==> config.mk <==
export PLATFORM = ihp-sg13g2
export DESIGN_NAME = uart_cmd_parser
export DESIGN_NICKNAME = d
export VERILOG_FILES = /design/src/rtl/uart_pwm_pkg.sv /design/src/rtl/uart_cmd_parser_dec_accum.sv /design/src/rtl/uart_cmd_parser.sv
export SDC_FILE = /design/constraint.sdc
export NUM_CORES = 1
export LEC_CHECK = 0
export BUFFER_PORTS_ARGS = -buffer_cell sg13g2_buf_4
export CORE_ASPECT_RATIO = 1.25
export CORE_UTILIZATION = 65
export DETAILED_ROUTE_END_ITERATION = 7
export PLACE_DENSITY = 0.91
export SYNTH_ARGS = -nofsm -noshare
export SYNTH_HDL_FRONTEND = slang
export SYNTH_SLANG_ARGS = --single-unit
==> constraint.sdc <==
create_clock -name clk_50mhz -period 5.6 [get_ports clk_50mhz]
set_input_delay 0.28 -clock clk_50mhz [delete_from_list [all_inputs] [get_ports clk_50mhz]]
set_output_delay 0.28 -clock clk_50mhz [all_outputs]
set_load 0.01 [all_outputs]
==> src/rtl/uart_pwm_pkg.sv <==
// Shared constants and types for the UART command parser feeding the PWM core.
// Optional macro UART_CMD_LOWERCASE_EN is consumed by uart_cmd_parser, not here.
package uart_pwm_pkg;

    localparam logic [7:0] ASCII_CR   = 8'h0D;
    localparam logic [7:0] ASCII_LF   = 8'h0A;
    localparam logic [7:0] ASCII_0    = 8'h30;
    localparam logic [7:0] ASCII_9    = 8'h39;
    localparam logic [7:0] ASCII_D    = 8'h44;
    localparam logic [7:0] ASCII_F    = 8'h46;
    localparam logic [7:0] ASCII_D_LC = 8'h64;
    localparam logic [7:0] ASCII_F_LC = 8'h66;

    localparam int unsigned DUTY_MAX = 100;

    typedef enum logic [1:0] {
        S_CMD,
        S_NUM,
        S_COMMIT,
        S_DISCARD
    } parser_state_t;

    typedef enum logic {
        TGT_DUTY,
        TGT_FREQ
    } target_t;

    function automatic logic is_digit(input logic [7:0] b);
        return (b >= ASCII_0) && (b <= ASCII_9);
    endfunction

endpackage

==> src/rtl/uart_cmd_parser_dec_accum.sv <==
// Registered decimal accumulator: value = value*10 + digit per strobe,
// with a digit counter and a sticky flag once value no longer fits LIM_W bits.
module dec_accum
    import uart_pwm_pkg::*;
#(
    parameter int unsigned ACC_W = 24,
    parameter int unsigned CNT_W = 3,
    parameter int unsigned LIM_W = 20
) (
    input  logic             clk,
    input  logic             rst,
    input  logic             clear,
    input  logic             digit_valid,
    input  logic [3:0]       digit,
    output logic [ACC_W-1:0] value,
    output logic [CNT_W-1:0] count,
    output logic             ovf
);

    logic [ACC_W-1:0] next_value;

    always_comb begin
        next_value = value * ACC_W'(10) + ACC_W'(digit);
    end

    always_ff @(posedge clk or posedge rst) begin
        if (rst) begin
            value <= '0;
            count <= '0;
            ovf   <= 1'b0;
        end else if (clear) begin
            value <= '0;
            count <= '0;
            ovf   <= 1'b0;
        end else if (digit_valid) begin
            value <= next_value;
            count <= count + CNT_W'(1);
            if (|next_value[ACC_W-1:LIM_W]) begin
                ovf <= 1'b1;
            end
        end
    end

endmodule

==> src/rtl/uart_cmd_parser.sv <==
// Parses CR-terminated "D<n>" / "F<n>" commands from the RX FIFO into PWM config.
// Macro UART_CMD_LOWERCASE_EN: also accept 'd' and 'f' as command letters.
module uart_cmd_parser
    import uart_pwm_pkg::*;
#(
    parameter int unsigned FREQ_W     = 20,
    parameter int unsigned FREQ_MIN   = 1,
    parameter int unsigned FREQ_MAX   = 1_000_000,
    parameter int unsigned MAX_DIGITS = 7,
    parameter int unsigned DUTY_RST   = 50,
    parameter int unsigned FREQ_RST   = 1000
) (
    input  logic              clk_50mhz,
    input  logic              rst,
    input  logic [7:0]        fifo_data,
    input  logic              fifo_empty,
    output logic              fifo_read,
    output logic [6:0]        duty_pct,
    output logic [FREQ_W-1:0] freq_hz,
    output logic              cfg_update,
    output logic              cmd_error,
    output logic              busy
);

    localparam int unsigned ACC_W = FREQ_W + 4;
    localparam int unsigned CNT_W = $clog2(MAX_DIGITS + 1);

    parser_state_t     state_q, state_d;
    target_t           tgt_q, tgt_d;
    logic [7:0]        byte_q, byte_d;
    logic              byte_valid_q, byte_valid_d;
    logic [6:0]        duty_d;
    logic [FREQ_W-1:0] freq_d;
    logic              upd_d, err_d;

    logic              acc_clear, acc_digit;
    logic [ACC_W-1:0]  acc;
    logic [CNT_W-1:0]  cnt;
    logic              ovf;
    logic              is_duty, is_freq, cmd_ok;

    dec_accum #(
        .ACC_W (ACC_W),
        .CNT_W (CNT_W),
        .LIM_W (FREQ_W)
    ) u_accum (
        .clk         (clk_50mhz),
        .rst         (rst),
        .clear       (acc_clear),
        .digit_valid (acc_digit),
        // is_digit() guarantees the high nibble is 3, so the low nibble is the value
        .digit       (byte_q[3:0]),
        .value       (acc),
        .count       (cnt),
        .ovf         (ovf)
    );

`ifdef UART_CMD_LOWERCASE_EN
    assign is_duty = (byte_q == ASCII_D) || (byte_q == ASCII_D_LC);
    assign is_freq = (byte_q == ASCII_F) || (byte_q == ASCII_F_LC);
`else
    assign is_duty = (byte_q == ASCII_D);
    assign is_freq = (byte_q == ASCII_F);
`endif

    always_comb begin
        cmd_ok = (cnt != '0) && !ovf;
        if (tgt_q == TGT_DUTY) begin
            cmd_ok = cmd_ok && (acc <= ACC_W'(DUTY_MAX));
        end else begin
            cmd_ok = cmd_ok && (acc >= ACC_W'(FREQ_MIN)) && (acc <= ACC_W'(FREQ_MAX));
        end
    end

    assign busy = (state_q != S_CMD);

    always_comb begin
        state_d      = state_q;
        tgt_d        = tgt_q;
        byte_d       = byte_q;
        byte_valid_d = byte_valid_q;
        duty_d       = duty_pct;
        freq_d       = freq_hz;
        upd_d        = 1'b0;
        err_d        = 1'b0;
        fifo_read    = 1'b0;
        acc_clear    = 1'b0;
        acc_digit    = 1'b0;

        if (state_q == S_COMMIT) begin
            if (cmd_ok) begin
                upd_d = 1'b1;
                if (tgt_q == TGT_DUTY) begin
                    duty_d = acc[6:0];
                end else begin
                    freq_d = acc[FREQ_W-1:0];
                end
            end else begin
                err_d = 1'b1;
            end
            state_d = S_CMD;
        end else if (!byte_valid_q) begin
            // fetch phase; gated by rst so no pop strobe escapes while reset is held
            if (!fifo_empty && !rst) begin
                fifo_read    = 1'b1;
                byte_d       = fifo_data;
                byte_valid_d = 1'b1;
            end
        end else begin
            byte_valid_d = 1'b0;
            unique case (state_q)
                S_CMD: begin
                    if (is_duty) begin
                        tgt_d     = TGT_DUTY;
                        acc_clear = 1'b1;
                        state_d   = S_NUM;
                    end else if (is_freq) begin
                        tgt_d     = TGT_FREQ;
                        acc_clear = 1'b1;
                        state_d   = S_NUM;
                    end else if ((byte_q != ASCII_CR) && (byte_q != ASCII_LF)) begin
                        state_d = S_DISCARD;
                    end
                end
                S_NUM: begin
                    if (is_digit(byte_q)) begin
                        if (cnt == CNT_W'(MAX_DIGITS)) begin
                            state_d = S_DISCARD;
                        end else begin
                            acc_digit = 1'b1;
                        end
                    end else if (byte_q == ASCII_CR) begin
                        state_d = S_COMMIT;
                    end else begin
                        state_d = S_DISCARD;
                    end
                end
                S_DISCARD: begin
                    if (byte_q == ASCII_CR) begin
                        err_d   = 1'b1;
                        state_d = S_CMD;
                    end
                end
                default: state_d = S_CMD;
            endcase
        end
    end

    always_ff @(posedge clk_50mhz or posedge rst) begin
        if (rst) begin
            state_q      <= S_CMD;
            tgt_q        <= TGT_DUTY;
            byte_q       <= '0;
            byte_valid_q <= 1'b0;
            duty_pct     <= 7'(DUTY_RST);
            freq_hz      <= FREQ_W'(FREQ_RST);
            cfg_update   <= 1'b0;
            cmd_error    <= 1'b0;
        end else begin
            state_q      <= state_d;
            tgt_q        <= tgt_d;
            byte_q       <= byte_d;
            byte_valid_q <= byte_valid_d;
            duty_pct     <= duty_d;
            freq_hz      <= freq_d;
            cfg_update   <= upd_d;
            cmd_error    <= err_d;
        end
    end

endmodule

==> impl_results.md, run 1 <==
- YS warnings: 1
- Status: finished, violations left
- HPWL Detailed: 16100 µm
- PD cells: 140 nW/µm²
- CTS sink cnt: 69
- Max-fanout violation count: 1
- Critical path peak fanout: 8
- CTS Buf Count: 17
- Post_cts resized: 0
- Die H: 178 µm
- N_taps: 0
- CTS tree: built
- Area Growth Syn to Fin: 10.6%
- CP delay by family, top: simple AND/OR/NAND/NOR gates
- Wire per inst: 24.1 µm
- Least-Margin Pin Slew: 0.460 ns
- WL final: 20900 µm
- Hold Crit Class: input pin to register
- Synth Area per Inst: 13.5 µm²
- Static leakage: 346 nW
- Combinational power share: 15.7%
- RSZ-0062 raised after global routing: false
- IO Port Bufs: 41
- Number of max-cap violations: 0
- Pwr Total: 0.00164 W
- H-tree levels: 4
- Yosys top cell by area: dfrbpq_1
- Rows: 37
- Launching element of the worst setup path: u_accum.value[5]
- Period minus WS final: 3.32 ns
- Hold Buf Count CTS: 0
- Die ar.: 26600 µm²
- CP Data Arrival Time: 3.47 ns
- Root buf cell: buf_8
- Number of synthesized register bits: 69
- Post-Syn Area: 10600 µm²
- CP Class: register to register
- CP bufs+invs: 2
- Synth top area cells: dfrbpq_1 (32%), o21ai_1 (9.1%), xnor2_1 (6.4%)
- Power share of the clock group: 37.2%
- Slowest stage delay, CP: 0.42 ns
- Switch share: 21.8%
- # diodes: 0
- Detailed Routing Iterations Pass 1: 4
- Metal4 routed WL: 2000 µm
- Reg power frac: 47.2%
- Length of routed wiring on Metal2: 10600 µm
- Core area: 15900 µm²
- CP Launch Type: register
- Boundary pin count: 42
- Initial core utilization: 66.7%
- Vias in the first global route: 5526
- Cell with the most instances after synthesis: o21ai_1
- # setup viols final: 0
- Cells after Synth: 784
- Worst Setup End Kind: register
- Post-Syn Nets: 795
- R2R Setup Slk: 2.28 ns
- Die width: 149 µm
- Count of cell types in the netlist: 35
- Worst Skew: 0.00803 ns
- Pint: 0.00128 W
- Largest net degree at the start of global routing: 17
- CTS clk-pin slew, worst paths: 0.03 ns
- Final nets: 866
- TNS Setup: 0 ns
- Metal3 WL post-DR: 8240 µm
- Reg2reg start: u_accum.value[5]
- Failing checks: fanout limit
- Period utilization: 59.2%
- Residual DRC: 0
- Rel. slew slack: 81.6%
- Synth top area share: 31.8%
- P_sw: 0.000357 W
- CP max stage cell: a221oi_1
- Worst EP required: 5.76 ns
- Worst Hold Launch: fifo_data[4]
- Initial antenna violation count: 0
- F_max: 302 MHz
- Final Slew Violations: 0
- CTS max path bufs: 2
- Via density: 6.88
- Synth cell count leaders: o21ai_1 (106), nand2_1 (83), dfrbpq_1 (69)
- Setup Buffers After CTS: 0
- Final Hold Vio Count: 0
- Ys flop type: dfrbpq_1
- Crit-path cells: buf_1, buf_1, xor2_1, nand3_1, a221oi_1, xnor2_1, nand3_1, nor4_2, nand4_1, nor4_2, and2_2, and4_1, xnor2_1, o21ai_1
- Grt total ovfl: 0
- Routed via count: 5944
- Post-route antenna net violation count: 0
- GR Util All Layers: 11.1%
- Global-route wire length before repair: 34500 µm
- Fillers: 681
- Clock latency on the worst-skew pair: 0.29 ns
- Initial drt markers: 533
- Register area share after synthesis: 31.8%
- Max VDD drop: 2.25 mV
- GPL Wtd Cong: 0.499
- Share of layout cells above drive strength 1: 7.52%
-- metal layers --
layer   track usage [%]  part of all wire (%)
Metal2             30.3                    51
Metal5                0                 0.038
Metal3             15.0                    40
Metal4            0.723                   9.6
-- cell type report --
| class | instances | area (µm²) | share of cell area [%] |
|---|---|---|---|
| clock buffer | 17 | 749 | 6.38 |
| clock inverter | 11 | 59.9 | 0.510 |
| inverter | 34 | 191 | 1.62 |
| multi-input combinational | 609 | 6170 | 52.5 |
| sequential | 69 | 3380 | 28.8 |
| timing repair buffer | 124 | 1200 | 10.2 |
-- power groups by stage --
stage / Sequential (W) / Combinational (W) / Clock, W
5_1_grt: 0.000780 / 0.000286 / 0.000642
6_report: 0.000774 / 0.000257 / 0.000610
2_1_floorplan: 0.000763 / 0.000270 / 0
4_1_cts: 0.000774 / 0.000255 / 0.000618
3_3_place_gp: 0.000777 / 0.000241 / 0
3_5_place_dp: 0.000780 / 0.000254 / 0
-- logic make-up after synthesis --
logic type,after synthesis,synth area share (%)
compound gates,201,18.8
xor+xnor,65,8.89
buf+inv,106,10.1
flops,69,31.8
mux,18,3.08
simple gates,325,27.3
-- path summary, 6_finish.rpt --
check | to | cells past startpoint
max | u_accum.value[23] | 14
min | byte_q[4] | 2
max reg2reg | u_accum.value[23] | 14
min reg2reg | freq_hz[10] | 2
max in group asynchronous | freq_hz[6] | 5
min in group asynchronous | u_accum.value[14] | 2
-- through the flow --
step	instance area, µm²	hold slack, ns	setup slack [ns]	utilization (%)	std cells
final	11700	0.177	2.28	73.8	864
after global routing	11700	0.147	1.99	73.8	864
after CTS	11700	0.166	2.34	73.8	864
after detailed placement	10900	0.278	2.43	68.7	836
after global placement	10900	0.272	2.67	68.7	836
after floorplan	10600	0.263	3.20	-	784
-- flip-flops by register name (all words and copies together) (netlist names) --
register,count
byte_q,8
byte_valid_q,1
cfg_update,1
cmd_error,1
duty_pct,7
freq_hz,20
state_q,2
tgt_q,1
u_accum.count,3
u_accum.ovf,1
u_accum.value,24
-- placed cells by master (no fill, tap or decap), types with 3 or more instances in the layout --
cell,instances
nor4_1,10
or2_1,11
nand2_1,83
xnor2_1,47
buf_16,16
nor3_1,26
nand3b_1,6
a221oi_1,15
or3_1,11
buf_1,83
and2_1,20
nand4_1,10
o21ai_1,106
nand3_1,54
and4_1,3
buf_4,41
nor2_1,49
nor2b_1,9
xor2_1,18
a21oi_1,48
nand2b_1,20
inv_1,44
a22oi_1,13
dfrbpq_1,69
and3_1,6
a21o_1,18
mux2_1,18
Power figures use the tool's default switching activity.
==> inputs of run 2 (changes only) <==
--- a/config.mk
+++ b/config.mk
@@ -7,9 +7,9 @@
 export LEC_CHECK = 0
 export BUFFER_PORTS_ARGS = -buffer_cell sg13g2_buf_4
 export CORE_ASPECT_RATIO = 1.25
-export CORE_UTILIZATION = 65
+export CORE_UTILIZATION = 62
 export DETAILED_ROUTE_END_ITERATION = 7
-export PLACE_DENSITY = 0.91
+export PLACE_DENSITY = 0.87
 export SYNTH_ARGS = -nofsm -noshare
 export SYNTH_HDL_FRONTEND = slang
 export SYNTH_SLANG_ARGS = --single-unit
==> constraint.sdc (replaced) <==
create_clock -name clk_50mhz -period 3.2 [get_ports clk_50mhz]
set_input_delay 0.16 -clock clk_50mhz [delete_from_list [all_inputs] [get_ports clk_50mhz]]
set_output_delay 0.16 -clock clk_50mhz [all_outputs]
set_load 0.01 [all_outputs]
==> run 2 against run 1 <==
  * The run still ends with fanout limit unresolved
  * Sequential power up 76%
  * Highest routed layer unchanged
  * First-iteration DRC count down 3.9%
  * Via count increased by 1.9%
  * Wire length up 4.6%
  * Final area up 0.80%
  * Sequential share of layout area is 0.23 points lower
  * Hold slack worse by 0.12 ns
  * Critical endpoint unchanged
  * Clock power grew 75%
  * Cell count is 1.3% higher
==> impl_results.md, run 2 (synthesis results as in run 1) <==
- WL final: 21800 µm (+4.6%)
- Initial core utilization: 63.4% (-3.4 points)
- Worst Setup End Kind: register
- Fillers: 802 (+18%)
- Detailed Routing Iterations Pass 1: 5 (+1)
- Largest net degree at the start of global routing: 17 (unchanged)
- Pwr Total: 0.00289 W (+76%)
- Max reg flops: 24 (unchanged)
- FF+latch area: 3380 µm² (unchanged)
- GPL Wtd Cong: 0.505 (+1.0%)
- CTS tree: built
- F_max: 339 MHz (+12%)
- Metal4 routed WL: 1920 µm (-4.1%)
- Critical path peak fanout: 8 (unchanged)
- Final Slew Violations: 0 (unchanged)
- Slowest stage delay, CP: 0.30 ns (-0.12 ns)
- Rows: 38 (+2.7%)
- IO Port Bufs: 41 (unchanged)
- TNS Setup: 0 ns (unchanged)
- Core area: 16800 µm² (+5.3%)
- Area Growth Syn to Fin: 11.5%
- CP max stage cell: a221oi_1
- CP Launch Type: register
- Hold Buf Count CTS: 0 (unchanged)
- Commonest cells after routing, fill and taps aside: o21ai_1 (106), buf_1 (89), nand2_1 (83)
- Static leakage: 384 nW (+11%)
- CTS sink cnt: 69 (unchanged)
- Die ar.: 27600 µm² (+3.8%)
- Period utilization: 92.3% (+33 points)
- N_taps: 0 (unchanged)
- RSZ-0062 raised after global routing: false
- Setup ws final: 0.248 ns (-2.04 ns)
- Reg2Reg Depth: 16 (+2)
- Biggest register: u_accum.value
- Crit-path cells: buf_1, buf_1, o21ai_1, nor3_1, nor4_1, a221oi_1, buf_2, nand4_1, o21ai_1, nor2_1, o21ai_1, a221oi_1, a221oi_1, and4_1, xnor2_1, o21ai_1
- Final nets: 877 (+1.3%)
- Via density: 6.92 (+0.62%)
- Status: finished, violations left
- Max VDD drop: 3.84 mV (+71%)
- # setup viols final: 0 (unchanged)
- Root buf cell: buf_8
- PD cells: 244 nW/µm² (+74%)
- Max-fanout violation count: 1 (unchanged)
- Share of layout cells above drive strength 1: 8.00% (+0.48 points)
- CTS Buf Count: 17 (unchanged)
- Hold Crit Class: input pin to register
- Metal3 WL post-DR: 8560 µm (+3.8%)
- Residual DRC: 0 (unchanged)
- Finished Core Util: 70.7% (-3.2 points)
- H-tree levels: 4 (unchanged)
- Reg2reg start: u_accum.value[10]
- Least-Margin Pin Slew: 0.483 ns (+0.0224 ns)
- Crit path top cell by count: o21ai_1
- Initial drt markers: 512 (-3.9%)
- Grt total ovfl: 0 (unchanged)
- Most common cell after layout, fill and taps aside: o21ai_1
- Vias in the first global route: 5580 (+0.98%)
- Boundary pin count: 42 (unchanged)
- Worst Skew: 0.00596 ns (-0.00207 ns)
- Period minus WS final: 2.95 ns (-0.364 ns)
- Failing checks: fanout limit
- CTS clk-pin slew, worst paths: 0.03 ns (about the same)
- Worst EP required: 3.36 ns (-2.40 ns)
- Final Hold Vio Count: 0 (unchanged)
- CP Data Arrival Time: 3.11 ns (-0.36 ns)
- Die H: 181 µm (+1.9%)
- Wire per inst: 24.9 µm (+3.3%)
- Post_cts resized: 0 (unchanged)
- Rel. slew slack: 80.7% (-0.89 points)
- HPWL Detailed: 16800 µm (+4.3%)
- Setup Buffers After CTS: 0 (unchanged)
- Launching element of the worst setup path: u_accum.value[10]
- CTS max path bufs: 2 (unchanged)
- Global-route wire length before repair: 34900 µm (+0.96%)
- Biggest regs: u_accum.value: 24 flops, freq_hz: 20 flops, byte_q: 8 flops
- GR Util All Layers: 10.6% (-0.44 points)
- Multi-input logic area: 6170 µm² (unchanged)
- CP Class: register to register
- Number of max-cap violations: 0 (unchanged)
- R2R Setup Slk: 0.25 ns (-2.04 ns)
- Length of routed wiring on Metal2: 11300 µm (+6.5%)
- Die width: 152 µm (+1.8%)
- Setup crit end: u_accum.value[23]
- RR Endpoint: u_accum.value[23]
- Routed via count: 6057 (+1.9%)
- Post-route antenna net violation count: 0 (unchanged)
- Initial antenna violation count: 0 (unchanged)
- Hold WS: 0.0586 ns (-0.118 ns)
- Clock latency on the worst-skew pair: 0.29 ns (about the same)
- # diodes: 0 (unchanged)
- Pre-CTS worst setup slack: 0.161 ns (-2.27 ns)
run 2: how the worst min path moves through the flow:
stage | from | endpoint | slack, ns | depth (start not counted)
3_3_place_gp | freq_hz[8] | freq_hz[8] | 0.27 | 2
6_report | fifo_data[1] | byte_q[1] | 0.06 | 2
5_1_grt | fifo_data[2] | byte_q[2] | 0.04 | 2
2_1_floorplan | duty_pct[1] | duty_pct[1] | 0.26 | 2
3_5_place_dp | freq_hz[9] | freq_hz[9] | 0.28 | 2
4_1_cts | fifo_data[1] | byte_q[1] | 0.04 | 2
run 2: routing by layer:
layer	share of wire [%]	vias up	track usage [%]
Metal3	39	353	14.5
Metal2	52	2760	29.6
Metal5	0.17	-	0
Metal1	-	2940	-
Metal4	8.8	4	0.330
run 2: stage by stage:
stage	area, µm²	instances
finish	11800	875
global route	11800	875
CTS	11800	865
detailed placement	11000	837
global placement	11000	837
floorplan	10600	784
run 2: area by class of cell:
class	instances	share of cell area, %
Clock buffer	17	6.33
Clock inverter	11	0.506
Inverter	34	1.61
Multi-Input combinational cell	609	52.1
Sequential cell	69	28.6
Timing Repair Buffer	135	10.9
run 2: report_power, final:
group | internal [W] | switching (W) | total (W)
registers | 0.00129 | 0.0000729 | 0.00136
clock network | 0.000757 | 0.000312 | 0.00107
logic | 0.000202 | 0.000254 | 0.000456
total | 0.00225 | 0.000638 | 0.00289
run 2: worst max-delay path, delay by kind of cell, from the launching register on:
| kind | cells | cell delay [ns] |
|---|---|---|
| buffers and inverters | 3 | 0.53 |
| xor gates and xnor gates | 1 | 0.08 |
| and+or+nand+nor | 5 | 0.74 |
| AOI/OAI and AO/OA | 7 | 1.22 |
| DFF | 1 | 0.24 |
